File: src/rtl/imem_loader.sv
// Byte-stream instruction memory loader: packs 3 received bytes per word, writes
// consecutive addresses from 0 and keeps the core in reset until the load completes.
module imem_loader #(
  parameter int unsigned DATA_WIDTH    = 20,
  parameter int unsigned ADDRESS_WIDTH = 8,
  parameter int unsigned MEM_SIZE      = 256
) (
  input  logic                     clk,
  input  logic                     rst,
  input  logic                     start,
  input  logic [ADDRESS_WIDTH:0]   word_count,
  input  logic [7:0]               rx_data,
  input  logic                     rx_valid,
  output logic                     rx_ready,
  output logic                     imem_we,
  output logic [ADDRESS_WIDTH-1:0] imem_addr,
  output logic [DATA_WIDTH-1:0]    imem_wdata,
  output logic                     core_hold,
  output logic                     busy,
  output logic                     done,
  output logic                     err
);

  localparam int unsigned CNT_W = ADDRESS_WIDTH + 1;
  localparam int unsigned HI_W  = DATA_WIDTH - 16;
  localparam logic [CNT_W-1:0] MEM_CNT  = CNT_W'(MEM_SIZE);
  // Byte-2 bits that fall above the word; any 1 here flags err.
  localparam logic [7:0]       PAD_MASK = 8'(8'hFF << HI_W);

  typedef enum logic [1:0] {
    S_IDLE  = 2'd0,
    S_RECV  = 2'd1,
    S_WRITE = 2'd2,
    S_DONE  = 2'd3
  } state_e;

  state_e                   state_q, state_d;
  logic [1:0]               byte_idx_q, byte_idx_d;
  logic [ADDRESS_WIDTH-1:0] addr_q, addr_d;
  logic [CNT_W-1:0]         cnt_q, cnt_d;
  logic [CNT_W-1:0]         total_q, total_d;
  logic [15:0]              asm_q, asm_d;
  logic                     err_q, err_d;
  logic                     rx_ready_q, rx_ready_d;
  logic                     imem_we_q, imem_we_d;
  logic [ADDRESS_WIDTH-1:0] imem_addr_q, imem_addr_d;
  logic [DATA_WIDTH-1:0]    imem_wdata_q, imem_wdata_d;
  logic                     core_hold_q, core_hold_d;
  logic                     busy_q, busy_d;
  logic                     done_q, done_d;

  logic                     byte_fire_c;
  logic [CNT_W-1:0]         count_clamped_c;
  logic [CNT_W-1:0]         cnt_inc_c;

  assign byte_fire_c     = rx_valid & rx_ready_q;
  assign count_clamped_c = (word_count > MEM_CNT) ? MEM_CNT : word_count;
  assign cnt_inc_c       = cnt_q + CNT_W'(1);

  // State and output registers
  always_ff @(posedge clk or negedge rst) begin
    if (!rst) begin
      state_q      <= S_IDLE;
      byte_idx_q   <= '0;
      addr_q       <= '0;
      cnt_q        <= '0;
      total_q      <= '0;
      asm_q        <= '0;
      err_q        <= 1'b0;
      rx_ready_q   <= 1'b0;
      imem_we_q    <= 1'b0;
      imem_addr_q  <= '0;
      imem_wdata_q <= '0;
      core_hold_q  <= 1'b1;
      busy_q       <= 1'b0;
      done_q       <= 1'b0;
    end else begin
      state_q      <= state_d;
      byte_idx_q   <= byte_idx_d;
      addr_q       <= addr_d;
      cnt_q        <= cnt_d;
      total_q      <= total_d;
      asm_q        <= asm_d;
      err_q        <= err_d;
      rx_ready_q   <= rx_ready_d;
      imem_we_q    <= imem_we_d;
      imem_addr_q  <= imem_addr_d;
      imem_wdata_q <= imem_wdata_d;
      core_hold_q  <= core_hold_d;
      busy_q       <= busy_d;
      done_q       <= done_d;
    end
  end

  // Next-state logic; status outputs are decoded from the next state so they are registered
  always_comb begin
    state_d      = state_q;
    byte_idx_d   = byte_idx_q;
    addr_d       = addr_q;
    cnt_d        = cnt_q;
    total_d      = total_q;
    asm_d        = asm_q;
    err_d        = err_q;
    imem_addr_d  = imem_addr_q;
    imem_wdata_d = imem_wdata_q;

    unique case (state_q)
      S_IDLE, S_DONE: begin
        if (start) begin
          total_d    = count_clamped_c;
          addr_d     = '0;
          cnt_d      = '0;
          err_d      = 1'b0;
          byte_idx_d = '0;
          asm_d      = '0;
          state_d    = (count_clamped_c == '0) ? S_DONE : S_RECV;
        end
      end
      S_RECV: begin
        if (byte_fire_c) begin
          unique case (byte_idx_q)
            2'd0: begin
              asm_d[7:0] = rx_data;
              byte_idx_d = 2'd1;
            end
            2'd1: begin
              asm_d[15:8] = rx_data;
              byte_idx_d  = 2'd2;
            end
            default: begin
              if ((rx_data & PAD_MASK) != 8'h00) begin
                err_d = 1'b1;
              end
              imem_addr_d  = addr_q;
              imem_wdata_d = {rx_data[HI_W-1:0], asm_q};
              byte_idx_d   = '0;
              state_d      = S_WRITE;
            end
          endcase
        end
      end
      S_WRITE: begin
        addr_d  = addr_q + ADDRESS_WIDTH'(1);
        cnt_d   = cnt_inc_c;
        state_d = (cnt_inc_c == total_q) ? S_DONE : S_RECV;
      end
      default: state_d = S_IDLE;
    endcase

    rx_ready_d  = (state_d == S_RECV);
    imem_we_d   = (state_d == S_WRITE);
    busy_d      = (state_d == S_RECV) || (state_d == S_WRITE);
    core_hold_d = (state_d != S_DONE);
    done_d      = (state_d == S_DONE);
  end

  assign rx_ready   = rx_ready_q;
  assign imem_we    = imem_we_q;
  assign imem_addr  = imem_addr_q;
  assign imem_wdata = imem_wdata_q;
  assign core_hold  = core_hold_q;
  assign busy       = busy_q;
  assign done       = done_q;
  assign err        = err_q;

endmodule

File: config.mk
export PLATFORM = ihp-sg13g2
export DESIGN_NAME = imem_loader
export DESIGN_NICKNAME = d
export VERILOG_FILES = /design/src/rtl/imem_loader.sv
export SDC_FILE = /design/constraint.sdc
export NUM_CORES = 1
export LEC_CHECK = 0
export ABC_CLOCK_PERIOD_IN_PS = 1400
export BUFFER_PORTS_ARGS = -buffer_cell sg13g2_buf_2
export CAP_MARGIN = 10
export CELL_PAD_IN_SITES_DETAIL_PLACEMENT = 0
export CELL_PAD_IN_SITES_GLOBAL_PLACEMENT = 1
export CORE_MARGIN = 20
export CORE_UTILIZATION = 46
export DETAILED_ROUTE_END_ITERATION = 7
export GPL_TIMING_DRIVEN = 0
export PLACE_DENSITY_LB_ADDON = 0.1
export SETUP_SLACK_MARGIN = 0.15
export SLEW_MARGIN = 5
export SYNTH_ARGS = -nofsm -noshare
export SYNTH_HDL_FRONTEND = slang
export SYNTH_SLANG_ARGS = --single-unit
export TNS_END_PERCENT = 100
File: constraint.sdc
create_clock -name clk -period 1.4 [get_ports clk]
set_input_delay 0.07 -clock clk [delete_from_list [all_inputs] [get_ports clk]]
set_output_delay 0.07 -clock clk [all_outputs]
set_load 0.03 [all_outputs]
==> implementation parameters, run 1 <==
Parameter                              Value

Drt
  Vias ... 2816
  Detailed-router iteration count before antenna repair ... 4
  Detail Route Antenna Nets ... 0
  Initial detailed-routing violation count ... 129
  Vias per Instance ... 5.90
  Total Wirelength ... 12.5 mm
  DRC violations left ... 0
  Wire per inst ... 26.1 um

Placement
  Pre-CTS setup slack ... -0.325 ns
  Detail Placement HPWL ... 9.10 mm
  Number of port buffers ... 54
  Placer Congestion ... 0.514
  Placed cell count ... 422

Clock tree
  # clock sinks ... 80
  Level count of the clock H-tree ... 4
  Clock Root Buffer ... buf_4
  Number of buffers on the longest clock path ... 2
  Clock slew at the register clock pins of the worst setup and hold paths ... 0.04 ns
  Clock latency of the later-clocked register in the worst-skew pair ... 0.34 ns
  Clock tree from TritonCTS ... built
  Number of clock buffers inserted by TritonCTS ... 17

Timing
  Max-fanout violation count ... 1
  F_max ... 722 MHz
  Setup WS post-layout ... 0.0149 ns
  Pins Over Slew Limit ... 0
  Clock period minus worst slack ... 1.39 ns
  Post-route clock skew ... 0.0137 ns
  Portion of the clock cycle consumed by the worst path in the final layout ... 98.9%
  Max-Slew Margin vs Limit ... 88.9%
  Number of hold violations in the final report ... 0
  Transition time at the pin with the least slew margin ... 0.279 ns
  RSZ-0062 raised after global routing ... yes
  Fin Setup TNS ... 0 ns
  Total of endpoints with negative setup slack in the final report ... 0

Critical path
  Worst-path fanout max ... 5
  Internal reg-to-reg setup slack ... 0.01 ns
  Data arrival at the endpoint of the critical path ... 1.60 ns
  Critical path launch point type ... register
  Endpoint type of the worst setup path ... register
  Worst path required time ... 1.61 ns
  Crit path kind ... register to register

Power and ir drop
  Leak Pwr ... 378 nW
  Worst IR drop on VDD ... 15700 uV
  Pwr per Cell Area ... 1030 nW/um^2

Global routing
  Vias in the first global route ... 3064
  Initial antenna violation count ... 0
  Overflow left after global routing ... 0
  GRT Total Usage ... 6.76%
  Global-route wire length before repair ... 19.7 mm
  Largest net degree at the start of global routing ... 17

Layout
  Post-route insts no fill ... 477
  Area overhead of the layout relative to synthesis ... 30.2%
  Number of nets in the final layout ... 500
  Antenna diodes ... 0
  Share of final-layout standard cells stronger than drive strength 1 ... 24.3%

Logic synthesis
  Top-area cell type share of the netlist area ... 59.4%
  Most used standard cells in the synthesized netlist ... 80 x dfrbpq_1, 34 x o21ai_1, 31 x mux2_1
  Post-synth top flop ... dfrbpq_1
  Post-synthesis cell area ... 6590 sq um
  Largest cells by area after synthesis ... dfrbpq_1 59%, mux2_1 8.5%, o21ai_1 4.7%, a22oi_1 2.8%, nand2_1 2.6%
  Post-synth top area cell ... dfrbpq_1
  Yosys warns ... 1
  Fraction of the yosys area taken by sequential cells ... 59.4%
  Syn nets ... 360
  Avg Cell Area, Syn ... 19.4 sq um
  Synthesized netlist cell count ... 339
  Cell with the most instances after synthesis ... dfrbpq_1
  Number of distinct library cell variants in the gate-level netlist after synthesis ... 33
  FF+latch count, synth ... 80

Die
  Number of top-level pins ... 55
  Area of the placeable core ... 13600 sq um
  Initial core utilization ... 48.6%
  Core Rows ... 30
  Taps Inserted ... 0
  Die width ... 160 um
  Vertical extent of the die ... 160 um
  Floorplan die area ... 25500 sq um

Worst hold path
  Path category of the worst min-delay check ... input port to register

Outcome
  Run status ... complete, but fails checks
  Violations in the final reports ... max-fanout violations

Job
  # Max-Cap Violations ... 0
-- cell families after synthesis --
| group | count (synthesis) | share of synthesized area (%) |
|---|---|---|
| multiplexers | 32 | 8.83 |
| AO/OA/AOI/OAI | 70 | 10.6 |
| XOR/XNOR | 6 | 1.32 |
| AND/OR/NAND/NOR | 107 | 14.8 |
| flip-flops | 80 | 59.4 |
| buffers and inverters | 44 | 5.09 |
-- worst max-delay path: stages (launching register included) --
cell,delay [ns]
dfrbpq_1,0.19
buf_8,0.08
buf_16,0.06
and3_2,0.13
and3_1,0.13
buf_8,0.08
buf_16,0.06
mux2_2,0.10
nand4_1,0.18
nand4_1,0.11
buf_1,0.08
nand4_1,0.07
-- worst paths after layout --
check / from / end / cells after the start
min: word_count[8] / total_q[8] / 3
min reg2reg: total_q[2] / total_q[2] / 2
max in group asynchronous: rst / core_hold / 4
max: cnt_q[0] / state_q[1] / 11
max reg2reg: cnt_q[0] / state_q[1] / 11
min in group asynchronous: rst / cnt_q[2] / 3
-- placed cells by master (no fill, tap or decap), types with 2 or more instances in the layout --
cell / count
buf_1: 34
nand2_1: 23
inv_1: 25
and3_2: 2
mux2_1: 31
o21ai_1: 34
a21o_1: 7
nor2b_1: 2
nand3_1: 17
dfrbpq_1: 80
xor2_1: 2
nor2_1: 16
a21oi_1: 10
and3_1: 2
buf_8: 24
xnor2_1: 4
nor3_2: 2
buf_4: 9
and4_1: 3
dlygate4sd3_1: 19
nor4_1: 3
nand2b_1: 12
nor3_1: 4
and2_1: 5
buf_16: 7
a22oi_1: 17
buf_2: 63
nor2b_2: 2
nand4_1: 7
-- layer usage --
| metal | track usage, % | vias up | wire length (um) |
|---|---|---|---|
| Metal2 | 16.6 | 1262 | 6700 |
| Metal5 | 0 | - | 0 |
| Metal4 | 0 | 0 | 145 |
| Metal3 | 11.0 | 30 | 5630 |
| Metal1 | - | 1524 | - |
-- metrics by stage --
stage / cell area [sq um] / hold WS [ns] / power [mW] / util, %
finish: 8580 / 0.118 / 8.81 / 63.3
global route: 8580 / 0.115 / 9.24 / 63.3
CTS: 8240 / 0.109 / 8.62 / 60.8
detailed placement: 7290 / 0.253 / 6.99 / 53.8
global placement: 7080 / 0.252 / 6.87 / 52.3
floorplan: 6590 / 0.167 / 6.19 / -
-- area by class of cell --
class	count	area (sq um)
inverters	26	154
repair buffers	121	1460
clock buffers	17	392
plain buffers	18	290
multi-input cells	215	2370
flip-flops and latches	80	3920
fillers	661	4970
-- power breakdown --
part	switching, mW	internal (mW)	total, mW
clock	0.569	0.860	1.43
combinational	1.32	1.32	2.64
sequential	0.401	4.34	4.74
total	2.29	6.52	8.81
-- sequential cells by signal, indices dropped and copies added (netlist names), 2 cells and up --
| name | cells |
|---|---|
| state_q | 2 |
| cnt_q | 9 |
| asm_q | 16 |
| byte_idx_q | 2 |
| addr_q | 8 |
| imem_addr | 8 |
| imem_wdata | 20 |
| total_q | 9 |
-- timing repair --
action / 4_1_cts / 5_1_grt
hold buffers: 19 / 0
setup endpoints to repair: 69 / 62
resized for setup: 35 / 35
setup buffers: 10 / 9
endpoints found under the hold margin: 30 / 0
pin swaps: 7 / 6
Note: power is estimated with default switching activity, not from simulation.
==> run 2, diff against run 1 <==
SETUP_SLACK_MARGIN = default   (was 0.15)
==> run 2 against run 1 <==
  * Largest power group unchanged
  * Fmax rose by 5.7%
  * Highest routed layer unchanged
  * Sequential power barely moved
  * Setup slack improved by 0.075 ns
  * Wire length fell by 1.9%
  * Largest cell class unchanged
  * First-iteration DRC count fell by 3.1%
  * Non-clock buffer count fell by 13
  * Combinational power fell by 13%
  * Clock skew fell by 0.0048 ns
  * The flow still finishes with violations (max-fanout violations)
  * Cell count fell by 2.7%
  * Total power fell by 3.8%
==> implementation parameters, run 2 (synthesis gave the netlist of run 1 again) <==
Parameter                              Value

Die
  Area of the placeable core ... 13600 sq um (unchanged)
  Initial core utilization ... 48.6% (unchanged)
  Vertical extent of the die ... 160 um (unchanged)
  Core Rows ... 30 (unchanged)
  Taps Inserted ... 0 (unchanged)
  Floorplan die area ... 25500 sq um (unchanged)
  Die width ... 160 um (unchanged)
  Number of top-level pins ... 55 (unchanged)

Global routing
  Global routing usage on Metal2 ... 16.3% (-0.37 points)
  Vias in the first global route ... 3016 (-1.6%)
  GRT Total Usage ... 6.66% (-0.10 points)
  Busiest metal layer after global routing ... Metal2
  Global-route track usage on Metal3 ... 11.0% (-0.081 points)
  Overflow left after global routing ... 0 (unchanged)
  Metal4 layer usage reported by global route ... 0% (unchanged)
  Global-route wire length before repair ... 19.3 mm (-1.8%)
  Largest net degree at the start of global routing ... 17 (unchanged)
  Initial antenna violation count ... 0 (unchanged)

Placement
  Detail Placement HPWL ... 9.10 mm (unchanged)
  Placer Congestion ... 0.514 (unchanged)
  Number of port buffers ... 54 (unchanged)
  Placed cell count ... 422 (unchanged)
  Post-DP Area ... 7290 sq um (unchanged)

Clock tree
  # clock sinks ... 80 (unchanged)
  Clock slew at the register clock pins of the worst setup and hold paths ... 0.04 ns (about the same)
  Level count of the clock H-tree ... 4 (unchanged)
  Clock latency of the later-clocked register in the worst-skew pair ... 0.34 ns (about the same)
  Number of buffers on the longest clock path ... 2 (unchanged)
  Clock tree from TritonCTS ... built
  Number of clock buffers inserted by TritonCTS ... 17 (unchanged)
  Clock Root Buffer ... buf_4

Layout
  Final std cell area, no fill ... 8110 sq um (-5.5%)
  Share of final-layout standard cells stronger than drive strength 1 ... 22.2% (-2.1 points)
  Area overhead of the layout relative to synthesis ... 23.0%
  Commonest cells after routing, fill and taps aside ... 80 x dfrbpq_1, 65 x buf_2, 34 x o21ai_1, 33 x buf_1, 31 x mux2_1
  Number of nets in the final layout ... 487 (-2.6%)
  Post-route insts no fill ... 464 (-2.7%)
  Commonest non-fill, non-tap cell in the layout ... dfrbpq_1
  Antenna diodes ... 0 (unchanged)
  Number of flip-flops under the largest register name ... 20 (unchanged)

Timing
  F_max ... 763 MHz (+5.7%)
  Number of hold violations in the final report ... 0 (unchanged)
  Transition time at the pin with the least slew margin ... 0.247 ns (-0.0322 ns)
  Fin Setup TNS ... 0 ns (unchanged)
  Portion of the clock cycle consumed by the worst path in the final layout ... 93.6% (-5.4 points)
  Post-route clock skew ... 0.00897 ns (-0.00476 ns)
  Clock period minus worst slack ... 1.31 ns (-0.0752 ns)
  Max-fanout violation count ... 1 (unchanged)
  Pins Over Slew Limit ... 0 (unchanged)
  Total of endpoints with negative setup slack in the final report ... 0 (unchanged)
  RSZ-0062 raised after global routing ... no
  Max-Slew Margin vs Limit ... 90.2% (+1.3 points)

Critical path
  Crit path kind ... register to register
  Max stage delay cell, worst path ... dfrbpq_1
  Max stage delay on crit path ... 0.18 ns (about the same)
  Endpoint type of the worst setup path ... register
  Critical path, cell by cell ... buf_4, buf_2, inv_1, a21oi_1, a21o_1, buf_1, buf_1, buf_2, o21ai_1, o21ai_1
  Worst-path fanout max ... 8 (+3)
  Data arrival at the endpoint of the critical path ... 1.52 ns (-0.08 ns)
  Worst path required time ... 1.61 ns (about the same)
  Startpoint of the most critical setup path ... state_q[0]
  Critical path launch point type ... register
  Startpoint of the worst register-to-register path ... state_q[0]

Power and ir drop
  Switching power ... 2.23 mW (-2.3%)
  Part of the total power dissipated in sequential elements ... 55.9% (+2.1 points)
  Leak Pwr ... 392 nW (+3.7%)
  Clock network fraction of design power ... 16.9% (+0.7 points)
  Switching share of power ... 26.3% (+0.39 points)
  Cell internal power dissipation ... 6.24 mW (-4.3%)
  Overall Power ... 8.47 mW (-3.8%)
  Logic pwr share ... 27.1% (-2.8 points)
  Worst IR drop on VDD ... 12900 uV (-17%)
  Pwr per Cell Area ... 1040 nW/um^2 (+1.8%)

Drt
  Vias per Instance ... 6.06 (+2.6%)
  Detail Route Antenna Nets ... 0 (unchanged)
  Wire per inst ... 26.4 um (+0.80%)
  Initial detailed-routing violation count ... 125 (-3.1%)
  Total Wirelength ... 12.2 mm (-1.9%)
  DRC violations left ... 0 (unchanged)
  Vias ... 2810 (-0.21%)
  Detailed-router iteration count before antenna repair ... 4 (unchanged)

Worst hold path
  Worst min-delay path startpoint ... word_count[8]
  Path category of the worst min-delay check ... input port to register

Outcome
  Violations in the final reports ... max-fanout violations
  Run status ... complete, but fails checks

Job
  # Max-Cap Violations ... 0 (unchanged)
[run 2: final timing paths]
check / to / slack (ns) / cells past startpoint
worst max-delay path: addr_q[2] / 0.09 / 10
worst min-delay path: total_q[8] / 0.11 / 3
worst max register to register: addr_q[2] / 0.09 / 10
min in group asynchronous: cnt_q[2] / 0.28 / 3
max in group asynchronous: core_hold / 0.79 / 4
worst min register to register: total_q[2] / 0.29 / 2
[run 2: timing repair]
| item | in CTS | in global routing |
|---|---|---|
| endpoints found under the hold margin | 30 | 0 |
| setup buffers | 5 | 3 |
| resized for setup | 18 | 10 |
| hold buffers | 19 | 0 |
| endpoints found under the setup margin | 43 | 56 |
| pin swaps | 3 | 8 |
[run 2: critical path, delay by kind of cell, from the launching register on]
kind / cells / cell delay [ns]
buffers and inverters: 6 / 0.67
AO/OA/AOI/OAI: 4 / 0.34
flip-flops: 1 / 0.18
[run 2: area by class of cell]
class	count	area, sq um
clock buffers	17	392
inverters	26	143
flip-flops and latches	80	3920
repair buffers	110	1140
fillers	703	5440
multi-input cells	215	2370
plain buffers	16	152
[run 2: metal layers]
layer | wire [um] | up-vias
Metal1 | - | 1494
Metal2 | 6380 | 1275
Metal3 | 5590 | 41
Metal4 | 256 | 0
Metal5 | 0 | -
[run 2: per-stage QoR]
step	hold slack, ns	util [%]	setup WS [ns]
detailed placement	0.253	53.8	-0.325
global placement	0.252	52.3	-0.00517
finish	0.114	59.8	0.0901
floorplan	0.167	-	0.238
CTS	0.109	59.4	0.00216
global route	0.109	59.8	0.00277
[run 2: power by group through the flow]
| stage | registers (mW) | logic [mW] | clock network (mW) |
|---|---|---|---|
| 6_report | 4.74 | 2.30 | 1.43 |
| 5_1_grt | 4.83 | 2.54 | 1.54 |
| 4_1_cts | 4.75 | 2.28 | 1.46 |
| 3_5_place_dp | 4.77 | 2.22 | 0 |
| 3_3_place_gp | 4.75 | 2.11 | 0 |
| 2_1_floorplan | 5.01 | 1.18 | 0 |
==> run 3, diff against run 2 <==
CORE_MARGIN = 17   (was 20)
CORE_UTILIZATION = 26   (was 46)
PLACE_DENSITY_LB_ADDON = 0.25   (was 0.1)
==> run 3 against run 2 <==
  * The run still ends with max-fanout violations unresolved
  * Global-route usage shrank 1.8 points
  * Largest power group unchanged
  * Critical endpoint is now state_q[1]
  * Non-clock buffer count is the same
  * Combinational power is essentially flat
  * Largest cell class unchanged
==> implementation parameters, run 3 (synthesis gave the netlist of run 1 again) <==
Parameter                              Value

Die
  Initial core utilization ... 26.8% (-22 points)
  Area of the placeable core ... 24600 sq um (+82%)
  Floorplan die area ... 37300 sq um (+46%)
  Core Rows ... 41 (+37%)
  Taps Inserted ... 0 (unchanged)
  Number of top-level pins ... 55 (unchanged)
  Vertical extent of the die ... 193 um (+21%)
  Die width ... 193 um (+21%)

Timing
  Max-fanout violation count ... 1 (unchanged)
  Fin Setup TNS ... 0 ns (unchanged)
  RSZ-0062 raised after global routing ... yes
  Post-route clock skew ... 0.0109 ns (+0.00195 ns)
  Total of endpoints with negative setup slack in the final report ... 0 (unchanged)
  Portion of the clock cycle consumed by the worst path in the final layout ... 96.8% (+3.2 points)
  Number of hold violations in the final report ... 0 (unchanged)
  Pins Over Slew Limit ... 0 (unchanged)
  Clock period minus worst slack ... 1.35 ns (+0.0450 ns)
  Transition time at the pin with the least slew margin ... 0.261 ns (+0.0147 ns)
  Max-Slew Margin vs Limit ... 89.6% (-0.59 points)
  F_max ... 738 MHz (-3.3%)

Critical path
  Critical path launch point type ... register
  Critical register-to-register path endpoint ... state_q[1]
  Critical path, cell by cell ... buf_8, and3_2, and3_1, buf_8, mux2_1, nand4_1, nand4_1, buf_2, nand4_1
  Cells on worst reg2reg path ... 9 (-1)
  Worst-path fanout max ... 5 (-3)
  Endpoint type of the worst setup path ... register
  Max stage delay on crit path ... 0.19 ns (about the same)
  Data arrival at the endpoint of the critical path ... 1.51 ns (about the same)
  Startpoint of the worst register-to-register path ... cnt_q[0]
  Worst path required time ... 1.56 ns (-0.05 ns)
  Crit path kind ... register to register
  Internal reg-to-reg setup slack ... 0.05 ns (-0.05 ns)
  Max stage delay cell, worst path ... dfrbpq_2
  Most frequent CP cell ... nand4_1

Clock tree
  Clock latency of the later-clocked register in the worst-skew pair ... 0.30 ns (-0.04 ns)
  Clock tree from TritonCTS ... built
  Clock Root Buffer ... buf_8
  # clock sinks ... 80 (unchanged)
  Level count of the clock H-tree ... 4 (unchanged)
  Number of clock buffers inserted by TritonCTS ... 17 (unchanged)
  Number of buffers on the longest clock path ... 2 (unchanged)
  Clock slew at the register clock pins of the worst setup and hold paths ... 0.03 ns (about the same)

Global routing
  Vias in the first global route ... 3016 (unchanged)
  Global-route wire length before repair ... 20.0 mm (+3.7%)
  GRT Total Usage ... 4.85% (-1.8 points)
  Largest net degree at the start of global routing ... 17 (unchanged)
  Overflow left after global routing ... 0 (unchanged)
  Initial antenna violation count ... 0 (unchanged)

Placement
  Placer Congestion ... 0.507 (-1.5%)
  Detail Placement HPWL ... 9.67 mm (+6.2%)
  Number of port buffers ... 54 (unchanged)
  Post-DP Area ... 7290 sq um (unchanged)
  Placed cell count ... 422 (unchanged)

Drt
  Initial detailed-routing violation count ... 100 (-20%)
  Detailed-router iteration count before antenna repair ... 4 (unchanged)
  Vias ... 2784 (-0.93%)
  Total Wirelength ... 13.1 mm (+6.8%)
  DRC violations left ... 0 (unchanged)
  Detail Route Antenna Nets ... 0 (unchanged)
  Vias per Instance ... 6.00 (-0.93%)
  Wire per inst ... 28.1 um (+6.8%)

Layout
  Final core utilization ... 34.4% (-25 points)
  Number of flip-flops under the largest register name ... 20 (unchanged)
  Final std cell area, no fill ... 8480 sq um (+4.5%)
  Share of final-layout standard cells stronger than drive strength 1 ... 23.5% (+1.3 points)
  Number of nets in the final layout ... 487 (unchanged)
  Antenna diodes ... 0 (unchanged)
  Post-route insts no fill ... 464 (unchanged)
  Area overhead of the layout relative to synthesis ... 28.6%
  Commonest non-fill, non-tap cell in the layout ... dfrbpq_1
  Commonest cells after routing, fill and taps aside ... 76 x dfrbpq_1, 66 x buf_2, 34 x o21ai_1, 33 x buf_1, 31 x mux2_1

Worst hold path
  Hold Path Depth ... 3 (unchanged)
  End point of the most critical hold path ... state_q[0]
  Path category of the worst min-delay check ... input port to register
  Worst min-delay path startpoint ... start

Outcome
  Violations in the final reports ... max-fanout violations
  Run status ... complete, but fails checks

Power and ir drop
  Leak Pwr ... 1070 nW (+170%)
  Worst IR drop on VDD ... 16700 uV (+29%)
  Pwr per Cell Area ... 1120 nW/um^2 (+7.4%)
  Overall Power ... 9.52 mW (+12%)

Job
  # Max-Cap Violations ... 0 (unchanged)
==> run 3: cell types whose count changed in the layout (fill, tap and decap cells not counted), moves of 2 or more <==
| cell | before | now |
|---|---|---|
| dfrbpq_1 | 80 | 76 |
| buf_16 | 0 | 16 |
| buf_8 | 18 | 4 |
| dfrbpq_2 | 0 | 4 |
| buf_4 | 8 | 6 |
==> run 3: what timing repair did <==
item | CTS | global route
resized for setup | 16 | 18
setup buffers | 4 | 6
hold buffers | 18 | 0
pin swaps | 4 | 6
setup endpoints to repair | 37 | 52
hold endpoints to repair | 28 | 0
==> run 3: metrics by stage <==
| stage | setup WS [ns] | hold slack [ns] |
|---|---|---|
| 5_1_grt | -0.0335 | 0.0299 |
| 2_1_floorplan | 0.238 | 0.167 |
| 3_5_place_dp | -0.315 | 0.257 |
| 6_report | 0.0451 | 0.0242 |
| 4_1_cts | 0.0106 | 0.0104 |
| 3_3_place_gp | 0.0123 | 0.258 |
==> run 3: critical path, delay by kind of cell (launching register included) <==
kind	cells	cell delay (ns)
buffers and inverters	3	0.26
AND/OR/NAND/NOR	5	0.67
flip-flops	1	0.19
multiplexers	1	0.09
==> run 3: worst max path at each step <==
stage	start	end	slack, ns	depth (start not counted)
5_1_grt	cnt_q[0]	state_q[1]	-0.03	9
6_report	cnt_q[0]	state_q[1]	0.05	9
4_1_cts	state_q[0]	total_q[8]	0.01	8
3_3_place_gp	rst	imem_wdata[16]	0.01	1
3_5_place_dp	cnt_q[0]	core_hold	-0.31	10
2_1_floorplan	cnt_q[0]	core_hold	0.24	8
==> run 3: routing by layer <==
metal   wire (um)  track usage [%]
Metal2       6840             11.3
Metal3       6100             8.36
Metal5          0                0
Metal4        115                0
==> run 3: final cells by class <==
type	count	area (sq um)
plain buffers	15	143
clock buffers	17	749
fillers	1580	16100
inverters	26	143
multi-input cells	215	2370
flip-flops and latches	80	3930
repair buffers	111	1150
==> run 3: power by group <==
part / switching [mW] / internal, mW
registers: 0.399 / 4.35
clock network: 0.723 / 1.71
logic: 1.27 / 1.06
